### config.mk
export PLATFORM = asap7
export DESIGN_NAME = pe_channel_packer
export DESIGN_NICKNAME = d
export VERILOG_FILES = /design/src/rtl/pe_channel_packer.sv
export SDC_FILE = /design/constraint.sdc
export NUM_CORES = 1
export LEC_CHECK = 0
export BUFFER_PORTS_ARGS = -buffer_cell BUFx4_ASAP7_75t_R
export CORE_MARGIN = 2
export CORE_UTILIZATION = 45
export CORNER = TC
export CTS_BUF_LIST = BUFx8_ASAP7_75t_R
export DETAILED_ROUTE_END_ITERATION = 7
export SLEW_MARGIN = 20
export SYNTH_ARGS = -nofsm -noshare
export SYNTH_HDL_FRONTEND = slang
export SYNTH_SLANG_ARGS = --single-unit
### constraint.sdc
# times in ps, capacitances in fF
create_clock -name clk -period 430 [get_ports clk]
set_input_delay 64.5 -clock clk [delete_from_list [all_inputs] [get_ports clk]]
set_output_delay 64.5 -clock clk [all_outputs]
set_load 2 [all_outputs]
### src/rtl/pe_channel_packer.sv
// Packs OUT_CHANNEL serial channel beats into one wide pixel and queues pixels in a 2-entry FIFO.
// Optional sticky drop indicator: define PE_CHANNEL_PACKER_OVERFLOW_FLAG_EN to add the overflow output.
module pe_channel_packer #(
    parameter  int DATA_WIDTH  = 16,
    parameter  int OUT_CHANNEL = 32,
    localparam int CW          = $clog2(OUT_CHANNEL),
    localparam int PW          = DATA_WIDTH * OUT_CHANNEL
) (
    input  logic                  clk,
    input  logic                  rst_n,
    input  logic [DATA_WIDTH-1:0] i_data,
    input  logic                  i_valid,
    output logic [PW-1:0]         o_data,
    output logic                  o_valid,
    input  logic                  o_ready,
    output logic                  stall,
`ifdef PE_CHANNEL_PACKER_OVERFLOW_FLAG_EN
    output logic                  overflow,
`endif
    output logic [CW-1:0]         ch_idx
);

    localparam logic [CW-1:0] LAST_CH = CW'(OUT_CHANNEL - 1);

    logic [CW-1:0] ch_cnt_q, ch_cnt_d;
    logic [PW-1:0] asm_q, asm_d;
    logic [PW-1:0] mem_q [2];
    logic          wr_ptr_q, wr_ptr_d;
    logic          rd_ptr_q, rd_ptr_d;
    logic [1:0]    count_q, count_d;
    logic          o_valid_q, o_valid_d;
    logic          stall_q, stall_d;

    logic          last_beat;
    logic          pop;
    logic          push_ok;
    logic          drop;
    logic [PW-1:0] pixel;

    assign last_beat = i_valid && (ch_cnt_q == LAST_CH);
    assign pop       = o_valid_q && o_ready;
    assign push_ok   = last_beat && ((count_q != 2'd2) || pop);
    assign drop      = last_beat && (count_q == 2'd2) && !pop;

    // The final channel bypasses the assembly register so the pixel is pushed on its own beat.
    assign pixel = {i_data, asm_q[PW-DATA_WIDTH-1:0]};

    genvar gi;
    generate
        for (gi = 0; gi < OUT_CHANNEL; gi++) begin : g_slot
            assign asm_d[gi*DATA_WIDTH +: DATA_WIDTH] =
                (i_valid && (ch_cnt_q == CW'(gi))) ? i_data : asm_q[gi*DATA_WIDTH +: DATA_WIDTH];
        end
    endgenerate

    always_comb begin
        ch_cnt_d = ch_cnt_q;
        if (i_valid) begin
            ch_cnt_d = (ch_cnt_q == LAST_CH) ? '0 : ch_cnt_q + 1'b1;
        end

        wr_ptr_d = wr_ptr_q ^ push_ok;
        rd_ptr_d = rd_ptr_q ^ pop;

        count_d = count_q;
        case ({push_ok, pop})
            2'b10:   count_d = count_q + 2'd1;
            2'b01:   count_d = count_q - 2'd1;
            default: count_d = count_q;
        endcase

        o_valid_d = (count_d != 2'd0);
        stall_d   = (count_d == 2'd2);
    end

    always_ff @(posedge clk or negedge rst_n) begin
        if (!rst_n) begin
            ch_cnt_q  <= '0;
            wr_ptr_q  <= 1'b0;
            rd_ptr_q  <= 1'b0;
            count_q   <= 2'd0;
            o_valid_q <= 1'b0;
            stall_q   <= 1'b0;
        end else begin
            ch_cnt_q  <= ch_cnt_d;
            wr_ptr_q  <= wr_ptr_d;
            rd_ptr_q  <= rd_ptr_d;
            count_q   <= count_d;
            o_valid_q <= o_valid_d;
            stall_q   <= stall_d;
        end
    end

    // Data storage is deliberately left out of reset; only the control state is cleared.
    always_ff @(posedge clk) begin
        asm_q <= asm_d;
        if (push_ok) begin
            mem_q[wr_ptr_q] <= pixel;
        end
    end

`ifdef PE_CHANNEL_PACKER_OVERFLOW_FLAG_EN
    logic overflow_q, overflow_d;

    always_comb begin
        overflow_d = overflow_q | drop;
    end

    always_ff @(posedge clk or negedge rst_n) begin
        if (!rst_n) begin
            overflow_q <= 1'b0;
        end else begin
            overflow_q <= overflow_d;
        end
    end

    assign overflow = overflow_q;
`else
    logic unused_drop;
    assign unused_drop = drop;
`endif

    assign o_data  = mem_q[rd_ptr_q];
    assign o_valid = o_valid_q;
    assign stall   = stall_q;
    assign ch_idx  = ch_cnt_q;

endmodule

==> results summary, run 1 <==
The signal on the critical path passes through BUFx3, BUFx6f, BUFx12f, BUFx16f, NAND2x1, OA21x2, BUFx4. The power density over the cells came out at between 20000 and 25000 nW/um^2. The beginning of the worst register-to-register path is ch_idx[0]. For this run, the number of Yosys warnings is 1. The worst hold path depth came out at 3. The total overflow reported by the global router came out at 0.

The net count of the finished layout came out at about 7200. The TritonCTS clock tree is done. The worst slew margin relative to its limit came out at 24.29%. Synthesis instantiated 28 different standard cells from the library.

The number of buffers created by CTS came out at ~180. The library cell contributing the largest single delay on the critical path is DFFASRHQNx1. The clock transition time at the flip-flop clock pins of the worst setup and hold paths is roughly 15 ps.

The die outline area came out at ~2400 sq um. The final routed DRC violation total came out at 0. For the worst setup path, the data arrival time is ~400 ps. The maximum ir drop on the vdd rail came out at 0.005423 V. After synthesis, flip-flops and latches occupy 49.14% of the total area. The slew of the pin with the lowest slew margin came out at ~240 ps.

In this run the critical register-to-register path is captured at mem_q[0][132]. The final critical delay including setup and external delays is 464.5 ps. The run finished, with violations left. In the synthesized netlist the dominant register cell turns out to be DFFHQNx1. The sum of buffers and inverters on the critical path came out at 5. The type of the worst min-delay path is in2reg. The peak per-stage delay on the critical path came out at 62 ps.

The count of nets left with antenna violations once routing finished came out at 0. The tree is rooted in a BUFx8. The I/O pin total came out at 539.

Setup repair after global routing could not meet its margin everywhere. The core area is 1999 sq um. The largest fanout on the critical path is 29. After synthesis, the share of flip-flops with an asynchronous set or reset is less than 1%. The worst hold-check slack is about 19 ps. The final max-slew violation count came out at 0. The worst hold path begins at o_ready.

The total number of H-tree levels is 4. DFFHQNx1 takes more of the synthesized area than any other cell. The clock tree skew after final layout came out at between 9 and 10 ps. The via count came out at roughly 58000. The synthesized netlist cell count came out at 6692. The leakage power total came out at slightly below 1000 nW. For this run, the total global-route usage over all layers was measured as between 10% and 20%. The y dimension of the die is between 40 and 50 um. The final hold violation count came to 0. The effective utilization at floorplan is 45.54%.

In this run the register-to-register setup slack is -10 ps. The critical path required time came out at between 300 and 400 ps. By area the synthesized netlist is led by DFFHQNx1 49%, OA21x2 13%, NAND2x1 11%. The synthesized netlist occupies a cell area of 910.4 sq um. After detailed routing, the average wire length per cell comes to around 2.9 um. The die span in x is just under 50 um. The per-cell via count in the routed design came out at about 7.5. The count of maximum capacitance violations is 0. The mean instance size in the synthesized netlist came out at about 0.14 sq um. The number of global-route vias before repair came out at 50040. Clock latency on the worst-skew pair, taken at its later pin, is approximately 110 ps.

The layout filler cell count is about 10000. The global-route wire length before repair is between 30000 and 40000 um. The antenna cell count came out at 0. The logic depth of the worst register-to-register path came out at 6. Detailed placement ended at an HPWL of between 10000 and 15000 um. The utilization after layout is around half. The ratio of final minimum period to clock period came out at 108.0%.

By startpoint and endpoint, the worst setup path is classified as reg2out. The number of sinks handled by clock tree synthesis is between 1500 and 2000. The checks that failed: setup timing. STA classifies the critical path endpoint as an output port. The number of flip-flops and latches in the synthesized netlist came out at ~1500.

From synthesis to final layout, the design area changed by 13.30%. STA classifies the critical path startpoint as a register. The number of buffers inserted by port buffering is 538. The global placement routability congestion came out at ~0.55. In this run, the number of DRC markers left after iteration 0 of detailed routing was between 800 and 900. The row count came out at around 170. The slack of the critical path is -34.51 ps. The top cell type by area accounts for 48.68% of the synthesized area. The setup slack after placement came out at 39.70 ps. The timing-limited maximum frequency came out at 2.153 GHz. The first detailed-routing pass ran for 3 iterations.

Ranked by instance count, the synthesized netlist is headed by 1520 x DFFHQNx1, 1164 x NAND2x1, 1157 x OA21x2. The overall routed net length came out at approximately 22000 um. The final setup violation count came out at between 300 and 400. Of the cells placed in the final design, the portion with a size suffix greater than 1 is 39.73%. By instance count, the leading cell after synthesis is DFFHQNx1.

Entering global routing, the biggest net connects 105 pins. The number of buffers between clock root and the deepest sink came out at 3. The worst hold endpoint is rd_ptr_q. Among cell families on the critical path, the largest total delay comes from buffers and inverters.
==> cell type report <==
cell class	instances	area, sq um	area share (%)
clock buffers	210	36.74	3.562
repair buffers	770	100.1	9.706
tie cells	11	0.4811	0.04664
flip-flops and latches	1531	447.4	43.37
well taps	413	12.04	1.168
inverters	525	23.01	2.230
multi-input cells	4146	406.0	39.35
clock inverters	103	5.774	0.5597
==> registers in the layout, summed over array words and instances (netlist names) <==
name / cells
rd_ptr_q: 1
asm_q: 496
ch_idx: 5
count_q: 2
wr_ptr_q: 1
mem_q: 1024
o_valid: 1
stall: 1
==> how the worst max path moves through the flow <==
stage                    from       endpoint  slack, ps  cells after the start
global route         rd_ptr_q    o_data[192]        -49                      7
global placement    ch_idx[0]  mem_q[0][325]         47                      6
CTS                  rd_ptr_q    o_data[322]        -17                      7
floorplan           ch_idx[1]  mem_q[0][466]        113                      9
detailed placement  ch_idx[0]  mem_q[0][325]         40                      6
finish               rd_ptr_q    o_data[290]        -35                      7
==> through the flow <==
stage | instance area (sq um) | TNS [ps] | std cells | power [mW]
4_1_cts | 1018 | -2776 | 7673 | 21.15
2_1_floorplan | 910.9 | 0 | 6702 | 14.86
5_1_grt | 1032 | -12353 | 7709 | 22.10
3_5_place_dp | 948.4 | 0 | 7290 | 17.19
3_3_place_gp | 948.4 | 0 | 7290 | 17.17
6_report | 1032 | -2292 | 7709 | 21.36
==> logic make-up after synthesis <==
group	synth area share, %
AND/OR/NAND/NOR	20.15
AO/OA/AOI/OAI	23.09
flip-flops	49.14
buffers and inverters	7.469
XOR/XNOR	0.1409
other	0.004804
==> timing repair <==
action | 4_1_cts | 5_1_grt
pin swaps | 30 | 52
hold endpoints to repair | 13 | 7
setup buffers | 18 | 19
cloned | 47 | 17
resized for setup | 378 | 230
endpoints found under the setup margin | 496 | 572
hold buffers | 5 | 1
==> metal layers <==
layer  global-route usage [%]  wire length [um]  up-vias
M2                      26.38              9378    32300
M7                          0                 0        -
M5                      1.890               561        4
M3                      20.38             10040     2544
M4                      3.369              2006      525
M6                          0                 0        0
M1                          -                 -    22220
==> cells in the final DEF (no fill, tap or decap), types with 4 or more instances in the layout <==
cell type / netlist / routed
OA21x2: 1157 / 1157
DFFHQNx1: 1520 / 1520
BUFx3: 32 / 64
BUFx4f: 3 / 36
BUFx6f: 3 / 163
BUFx12f: 45 / 42
NAND2x1: 1164 / 976
BUFx10: 0 / 12
INVx3: 1 / 9
XNOR2x2: 8 / 8
TIEHIx1: 1 / 11
INVx1: 523 / 601
INVx2: 1 / 11
OA211x2: 4 / 4
BUFx24: 0 / 4
AND3x1: 15 / 15
AND2x2: 529 / 529
OR2x2: 4 / 4
NOR2x1: 370 / 370
NAND2x2: 0 / 188
DFFASRHQNx1: 11 / 11
AOI21x1: 496 / 496
AND4x1: 7 / 7
BUFx4: 0 / 413
BUFx8: 0 / 216
AO21x1: 384 / 384
BUFx16f: 0 / 24
BUFx2: 406 / 6
==> tightest hold or removal path, cell delays in order <==
cell and delay, ps:
BUFx4 23, AND2x2 29, XNOR2x2 29
==> report_power, final <==
group | switching [mW] | leakage (nW) | internal [mW]
Combinational | 3.88 | 598 | 4.99
Clock | 1.51 | 54.3 | 1.70
Sequential | 1.43 | 342 | 7.85
Total | 6.83 | 995 | 14.5
Note: power is estimated with default switching activity, not from simulation.
==> inputs of run 2 (changes only) <==
clock period = 600 ps   (was 430 ps; I/O delays follow)
==> results summary, run 2 (same netlist as run 1, synthesis figures left out) <==
The run finished with clean final reports. The die span in x came to 48.98 um (unchanged). The library cells used most frequently in the layout, excluding fill and tap cells, are 1520 x DFFHQNx1, 1163 x NAND2x1, 1157 x OA21x2. After layout, the worst path uses between 90% and 100% of the clock period. The first-pass detailed-route iteration total came out at 5 (+2). The number of sinks handled by clock tree synthesis is 1531 (unchanged).

The synthesis-to-layout area growth came out at 8.441%. The I/O pin total is 539 (unchanged). The via count came to 56160 (-2.5%). The number of buffers between clock root and the deepest sink came out at 3 (unchanged). The combined global-route utilization of all metal layers came to 10.09% (-0.55 points). The largest fanout on the critical path is 108 (+270%).

The flip-flop count of the largest register after layout came out at 1024 (unchanged). The net count of the finished layout was 7034 (-2.1%). The insertion delay of the later-clocked pin in the worst-skew pair came out at 114 ps (about the same).

The data arrival time of the critical path came out at 479 ps (+79 ps). The total number of H-tree levels is 4 (unchanged). The overall routed net length came out at 20580 um (-6.4%). In this design, the critical path's most frequently occurring cell is BUFx24.

The number of nets still failing antenna checks after routing came out at 0 (unchanged). Setup repair after global routing left no endpoint under its margin. The placed cell area is 942.8 sq um (-0.59%). The per-cell via count in the routed design is 7.431 (-0.53%).

The critical path required time came out at 510 ps (+145 ps). The power share of the combinational group is 38.4% (-3.1 points). The post-layout instance area is 987.3 sq um (-4.3%). The net switching component of the power came out at 4.542 mW (-33%). The largest net degree at the start of global routing came out at 195 (+86%).

The slew of the pin with the lowest slew margin came out at 308.5 ps (+66.23 ps). The final setup violation count was 0 (-100%). The leakage power total is 924.1 nW (-7.1%). The worst setup path is launched from a register. The clock transition time at the flip-flop clock pins of the worst setup and hold paths came out at 14 ps (about the same).

The total half-perimeter wirelength after legalization and detailed placement is 12290 um (-3.7%). The filler-free cell count of the finished design was 7557 (-2.0%). Walking the worst path, the cells encountered are BUFx6f, BUFx24, BUFx24, NAND2x1, OA21x2, BUFx4. The register containing the most flip-flops in the final layout is mem_q.

The final hold violation count came to 0 (unchanged). The worst hold-check slack came out at 21.45 ps (+2.069 ps). The post-route total power came out at 14.45 mW (-32%). TritonCTS built the clock tree. The number of DRC violations after detailed-routing iteration 0 was 784 (-12%). The worst slew margin relative to its limit came out at 3.590% (-21 points).

The library cell used most frequently in the layout, excluding fill and tap cells, is DFFHQNx1. The number of placed cells counting well taps came to 7237 (-0.73%). The die outline area is 2399 sq um (unchanged). The core area is 1999 sq um (unchanged). The timing-limited maximum frequency came out at around 1.8 GHz.

The instance count on the critical path is 6 (-1). The share of total power in sequential cells is 45.7% (+2.3 points). The global-route wire length before repair came to 29940 um (-4.6%). Grouping stages by cell kind, the critical path spends the most delay in buffers and inverters.

STA classifies the critical path endpoint as an output port. The peak per-stage delay on the critical path came out at 68 ps (+6 ps). The proportion of layout cells with a drive suffix above 1 is 35.82% (-3.9 points). The total internal power is 9.910 mW (-32%). The effective utilization at floorplan came to 45.54% (unchanged). The antenna cell count is 0 (unchanged). The tightest min-delay check is of the in2async type. The count of maximum capacitance violations is 0 (unchanged). The detail-routed net length per standard cell came out at 2.723 um (-4.5%).

The final max-slew violation count is 0 (unchanged). The number of buffers created by CTS came to 182 (-0.55%). The sum of negative setup slack came out at 0 ps (+2292 ps). The row count is 165 (unchanged). The final critical delay including setup and external delays came out at roughly 570 ps. The power density over the cells is 14640 nW/um^2 (-29%).

The logic depth of the worst register-to-register path is 8 (+2). The library cell contributing the largest single delay on the critical path is DFFASRHQNx1. The critical path is of the reg2out type. The clock share of power is 15.9% (+0.9 points). The global placement routability congestion is 0.5474 (+0.20%).

The proportion of total power due to net switching came to 31.42% (-0.53 points). The number of buffers inserted by port buffering was 538 (unchanged). The final routed DRC violation total is 0 (unchanged). The clock tree root driver cell is BUFx8. The total overflow reported by the global router is 0 (unchanged). The maximum ir drop on the vdd rail came out at 0.004737 V (-13%). The number of global-route vias before repair came out at 48790 (-2.5%). The clock tree skew after final layout was 9.072 ps (+0.04354 ps).

The sum of buffers and inverters on the critical path is 4 (-1). The y dimension of the die is 48.98 um (unchanged). The flop-to-flop setup slack is 54 ps (+64 ps).
run 2: timing repair:
action / CTS / global route
resized for setup: 0 / 1
hold buffers: 2 / 0
hold endpoints to repair: 11 / 0
endpoints found under the setup margin: 0 / 25
setup buffers: 0 / 0
run 2: area by class of cell:
type                            count  area, sq um
Fill cell                        9975         1012
Sequential cell                  1531        447.4
Multi-Input combinational cell   4146        395.0
Timing Repair Buffer              617        66.75
Clock buffer                      211        36.92
Inverter                          525        23.01
Tap cell                          413        12.04
Clock inverter                    103        5.642
Tie cell                           11       0.4811
run 2: final timing paths:
kind / startpoint / to
max: rd_ptr_q / o_data[137]
min in group clk: i_valid / ch_idx[0]
min reg2reg: mem_q[0][195] / mem_q[0][195]
min: rst_n / wr_ptr_q
max reg2reg: ch_idx[1] / mem_q[0][243]
max in group asynchronous: rst_n / ch_idx[2]
run 2: per-stage QoR:
step,setup slack (ps),utilization (%)
floorplan,282.6,-
global placement,132.9,47.16
detailed placement,110.2,47.16
CTS,67.88,49.30
global route,9.388,49.39
finish,30.75,49.39
run 2: routing by layer:
| layer | wire length [um] | vias up | track usage [%] |
|---|---|---|---|
| M1 | - | 21910 | - |
| M2 | 8921 | 31350 | 25.06 |
| M3 | 9337 | 2379 | 19.30 |
| M4 | 1759 | 518 | 3.113 |
| M5 | 553 | 2 | 1.844 |
| M6 | 0 | 2 | 0 |
| M7 | 6 | - | 0.02999 |
run 2: tightest hold or removal path, stage by stage:
cell and delay [ps]:
BUFx2 16, BUFx4 24, BUFx2 34
run 2: power groups by stage:
| stage | Clock (mW) | Sequential (mW) | Combinational (mW) |
|---|---|---|---|
| 6_report | 2.30 | 6.60 | 5.55 |
| 5_1_grt | 2.44 | 6.69 | 5.85 |
| 4_1_cts | 2.34 | 6.61 | 5.62 |
| 3_5_place_dp | 0 | 6.71 | 5.58 |
| 3_3_place_gp | 0 | 6.71 | 5.56 |
| 2_1_floorplan | 0 | 6.61 | 4.03 |
==> inputs of run 3 (changes only) <==
clock period = 550 ps   (was 600 ps; I/O delays follow)
==> results summary, run 3 (same netlist as run 1, synthesis figures left out) <==
The run finished with clean final reports. The startpoint identified for the worst register-to-register timing path is ch_idx[0]. The placed cell area came to 944.7 sq um (+0.20%). The number of buffers between clock root and the deepest sink is 3 (unchanged). The net count of the finished layout is 7054 (+0.28%). Traced cell by cell, the critical path runs through BUFx10, BUFx24, NAND2x1, OA21x2, BUFx4.

The critical path required time is 468 ps (-42 ps). The number of nets still failing antenna checks after routing was 0 (unchanged). The global placement routability congestion is 0.5487 (+0.24%). The insertion delay of the later-clocked pin in the worst-skew pair is 116 ps (+2 ps). The slack of the critical path came out at 24.59 ps (-6.158 ps). The detail-routed net length per standard cell was 2.719 um (-0.17%). The data arrival time of the critical path came out at 443 ps (-36 ps). The y dimension of the die is 48.98 um (unchanged). The register containing the most flip-flops in the final layout is mem_q.

Setup repair after global routing left no endpoint under its margin. The library cell used most frequently in the layout, excluding fill and tap cells, is DFFHQNx1. The number of buffers created by CTS is 183 (+0.55%).

The largest net degree at the start of global routing is 157 (-19%). The sum of negative setup slack is 0 ps (unchanged). The global-route wire length before repair is 29940 um (about the same). The worst setup path is captured at an output port.

The antenna cell count was 0 (unchanged). By startpoint and endpoint, the worst setup path is classified as reg2out. The setup slack after placement came to 133.1 ps (+22.98 ps). The worst slew margin relative to its limit came out at 23.43% (+20 points). The final routed DRC violation total came to 0 (unchanged).

For this design, the slowest cell found on the critical path is DFFASRHQNx1. The count of maximum capacitance violations is 0 (unchanged). TritonCTS built the clock tree. The number of buffers inserted by port buffering came to 538 (unchanged). The logic depth of the worst register-to-register path is 6 (-2). The total number of H-tree levels is 4 (unchanged). The die span in x is 48.98 um (unchanged). The clock tree root driver cell is BUFx8. The number of placed cells counting well taps came out at 7250 (+0.18%).

The endpoint identified for the worst register-to-register timing path is mem_q[1][202]. The timing-limited maximum frequency came out at 1.903 GHz. The overall routed net length is 20590 um (about the same). The row count came out at 165 (unchanged).

The per-cell via count in the routed design is 7.382 (-0.67%). In this run the worst hold path is classified as in2async. The worst setup path is launched from a register. The leakage power total came out at 933.8 nW (+1.0%). The final max-slew violation count is 0 (unchanged).

The clock tree skew after final layout came out at 10.15 ps (+1.076 ps). In this run the worst setup path begins at rd_ptr_q. The post-cts gate resize count came out at 0 (unchanged). The number of DRC violations after detailed-routing iteration 0 came out at 907 (+16%).

The clock transition time at the flip-flop clock pins of the worst setup and hold paths is 16 ps (about the same). The flip-flop count of the largest register after layout was 1024 (unchanged). The first-pass detailed-route iteration total came out at 4 (-1). The power density over the cells came to 15970 nW/um^2 (+9.1%). The final setup violation count is 0 (unchanged). The post-layout instance area is 991.9 sq um (+0.46%). The synthesis-to-layout area growth came out at 8.944%. The total overflow reported by the global router is 0 (unchanged). The number of sinks handled by clock tree synthesis is 1531 (unchanged). The worst hold-check slack is 28.24 ps (+6.783 ps). The largest fanout on the critical path came out at 68 (-37%). The total half-perimeter wirelength after legalization and detailed placement came to 12400 um (+0.89%). The die outline area came to 2399 sq um (unchanged). The I/O pin total is 539 (unchanged). The peak per-stage delay on the critical path was 85 ps (+17 ps). The critical path ends at o_data[285]. The filler-free cell count of the finished design is 7572 (+0.20%). The number of global-route vias before repair came to 49010 (+0.45%).

The cell class contributing the biggest share of worst-path delay is buffers and inverters. The sum of buffers and inverters on the critical path came out at 3 (-1). In the layout the commonest cells are 1520 x DFFHQNx1, 1164 x NAND2x1, 1157 x OA21x2. The final critical delay including setup and external delays is 525.4 ps. The instance count on the critical path is 5 (-1).

The effective utilization at floorplan was 45.54% (unchanged). The combined global-route utilization of all metal layers is 10.10% (+0.011 points). The ratio of final minimum period to clock period is a little over nine tenths. The final hold violation count came out at 0 (unchanged).

The slew of the pin with the lowest slew margin is 245.0 ps (-63.49 ps). The maximum ir drop on the vdd rail is 0.004267 V (-9.9%). The via count came out at 55890 (-0.47%). The core area came out at 1999 sq um (unchanged).

The flop-to-flop setup slack was 81 ps (+27 ps). The proportion of layout cells with a drive suffix above 1 came out at 36.02% (+0.20 points).
[run 3: changes by cell type in the layout (fill, tap and decap cells not counted), sizes merged]
cell / delta
BUF: +28
CKINVDC: +1
INV: -14
[run 3: area by class of cell]
cell class / count / area [sq um]
fillers: 10120 / 1007
flip-flops and latches: 1531 / 447.4
multi-input cells: 4146 / 395.0
repair buffers: 636 / 70.30
clock buffers: 220 / 38.49
inverters: 525 / 23.01
well taps: 413 / 12.04
clock inverters: 90 / 5.147
tie cells: 11 / 0.4811
[run 3: worst reg2reg max path: cells and delay by family (launching register included)]
kind / cells / stage delay [ps]
AO/OA/AOI/OAI: 2 / 114
buffers and inverters: 1 / 68
flip-flops: 1 / 89
AND/OR/NAND/NOR: 3 / 180
[run 3: worst min-delay path by stage]
stage	start	endpoint	cells past startpoint
final	rst_n	wr_ptr_q	4
after global routing	rst_n	wr_ptr_q	4
after CTS	rst_n	wr_ptr_q	4
after detailed placement	mem_q[0][201]	mem_q[0][201]	1
after global placement	mem_q[0][8]	mem_q[0][8]	1
after floorplan	mem_q[0][378]	mem_q[0][378]	1
[run 3: per-stage QoR]
step,utilization [%],total power [mW]
5_1_grt,49.61,16.41
6_report,49.61,15.84
3_5_place_dp,47.25,13.42
4_1_cts,49.45,15.94
2_1_floorplan,-,11.61
3_3_place_gp,47.25,13.40
[run 3: metal layers]
layer	wire length [um]	vias up	part of all wire, %	global-route usage (%)
M7	0	-	0	0
M6	0	0	0	0
M5	580	2	2.8	1.902
M4	1801	543	8.7	3.375
M3	9281	2256	45	19.28
M2	8921	31150	43	24.86
M1	-	21940	-	-
[run 3: what timing repair did]
item                      CTS  global route
hold buffers                4             0
hold endpoints to repair   12             0
setup buffers               0             0
[run 3: report_power, final]
group	total [mW]	switching [mW]	internal [mW]
clock	2.56	1.18	1.38
sequential	7.20	1.06	6.14
combinational	6.08	2.72	3.36
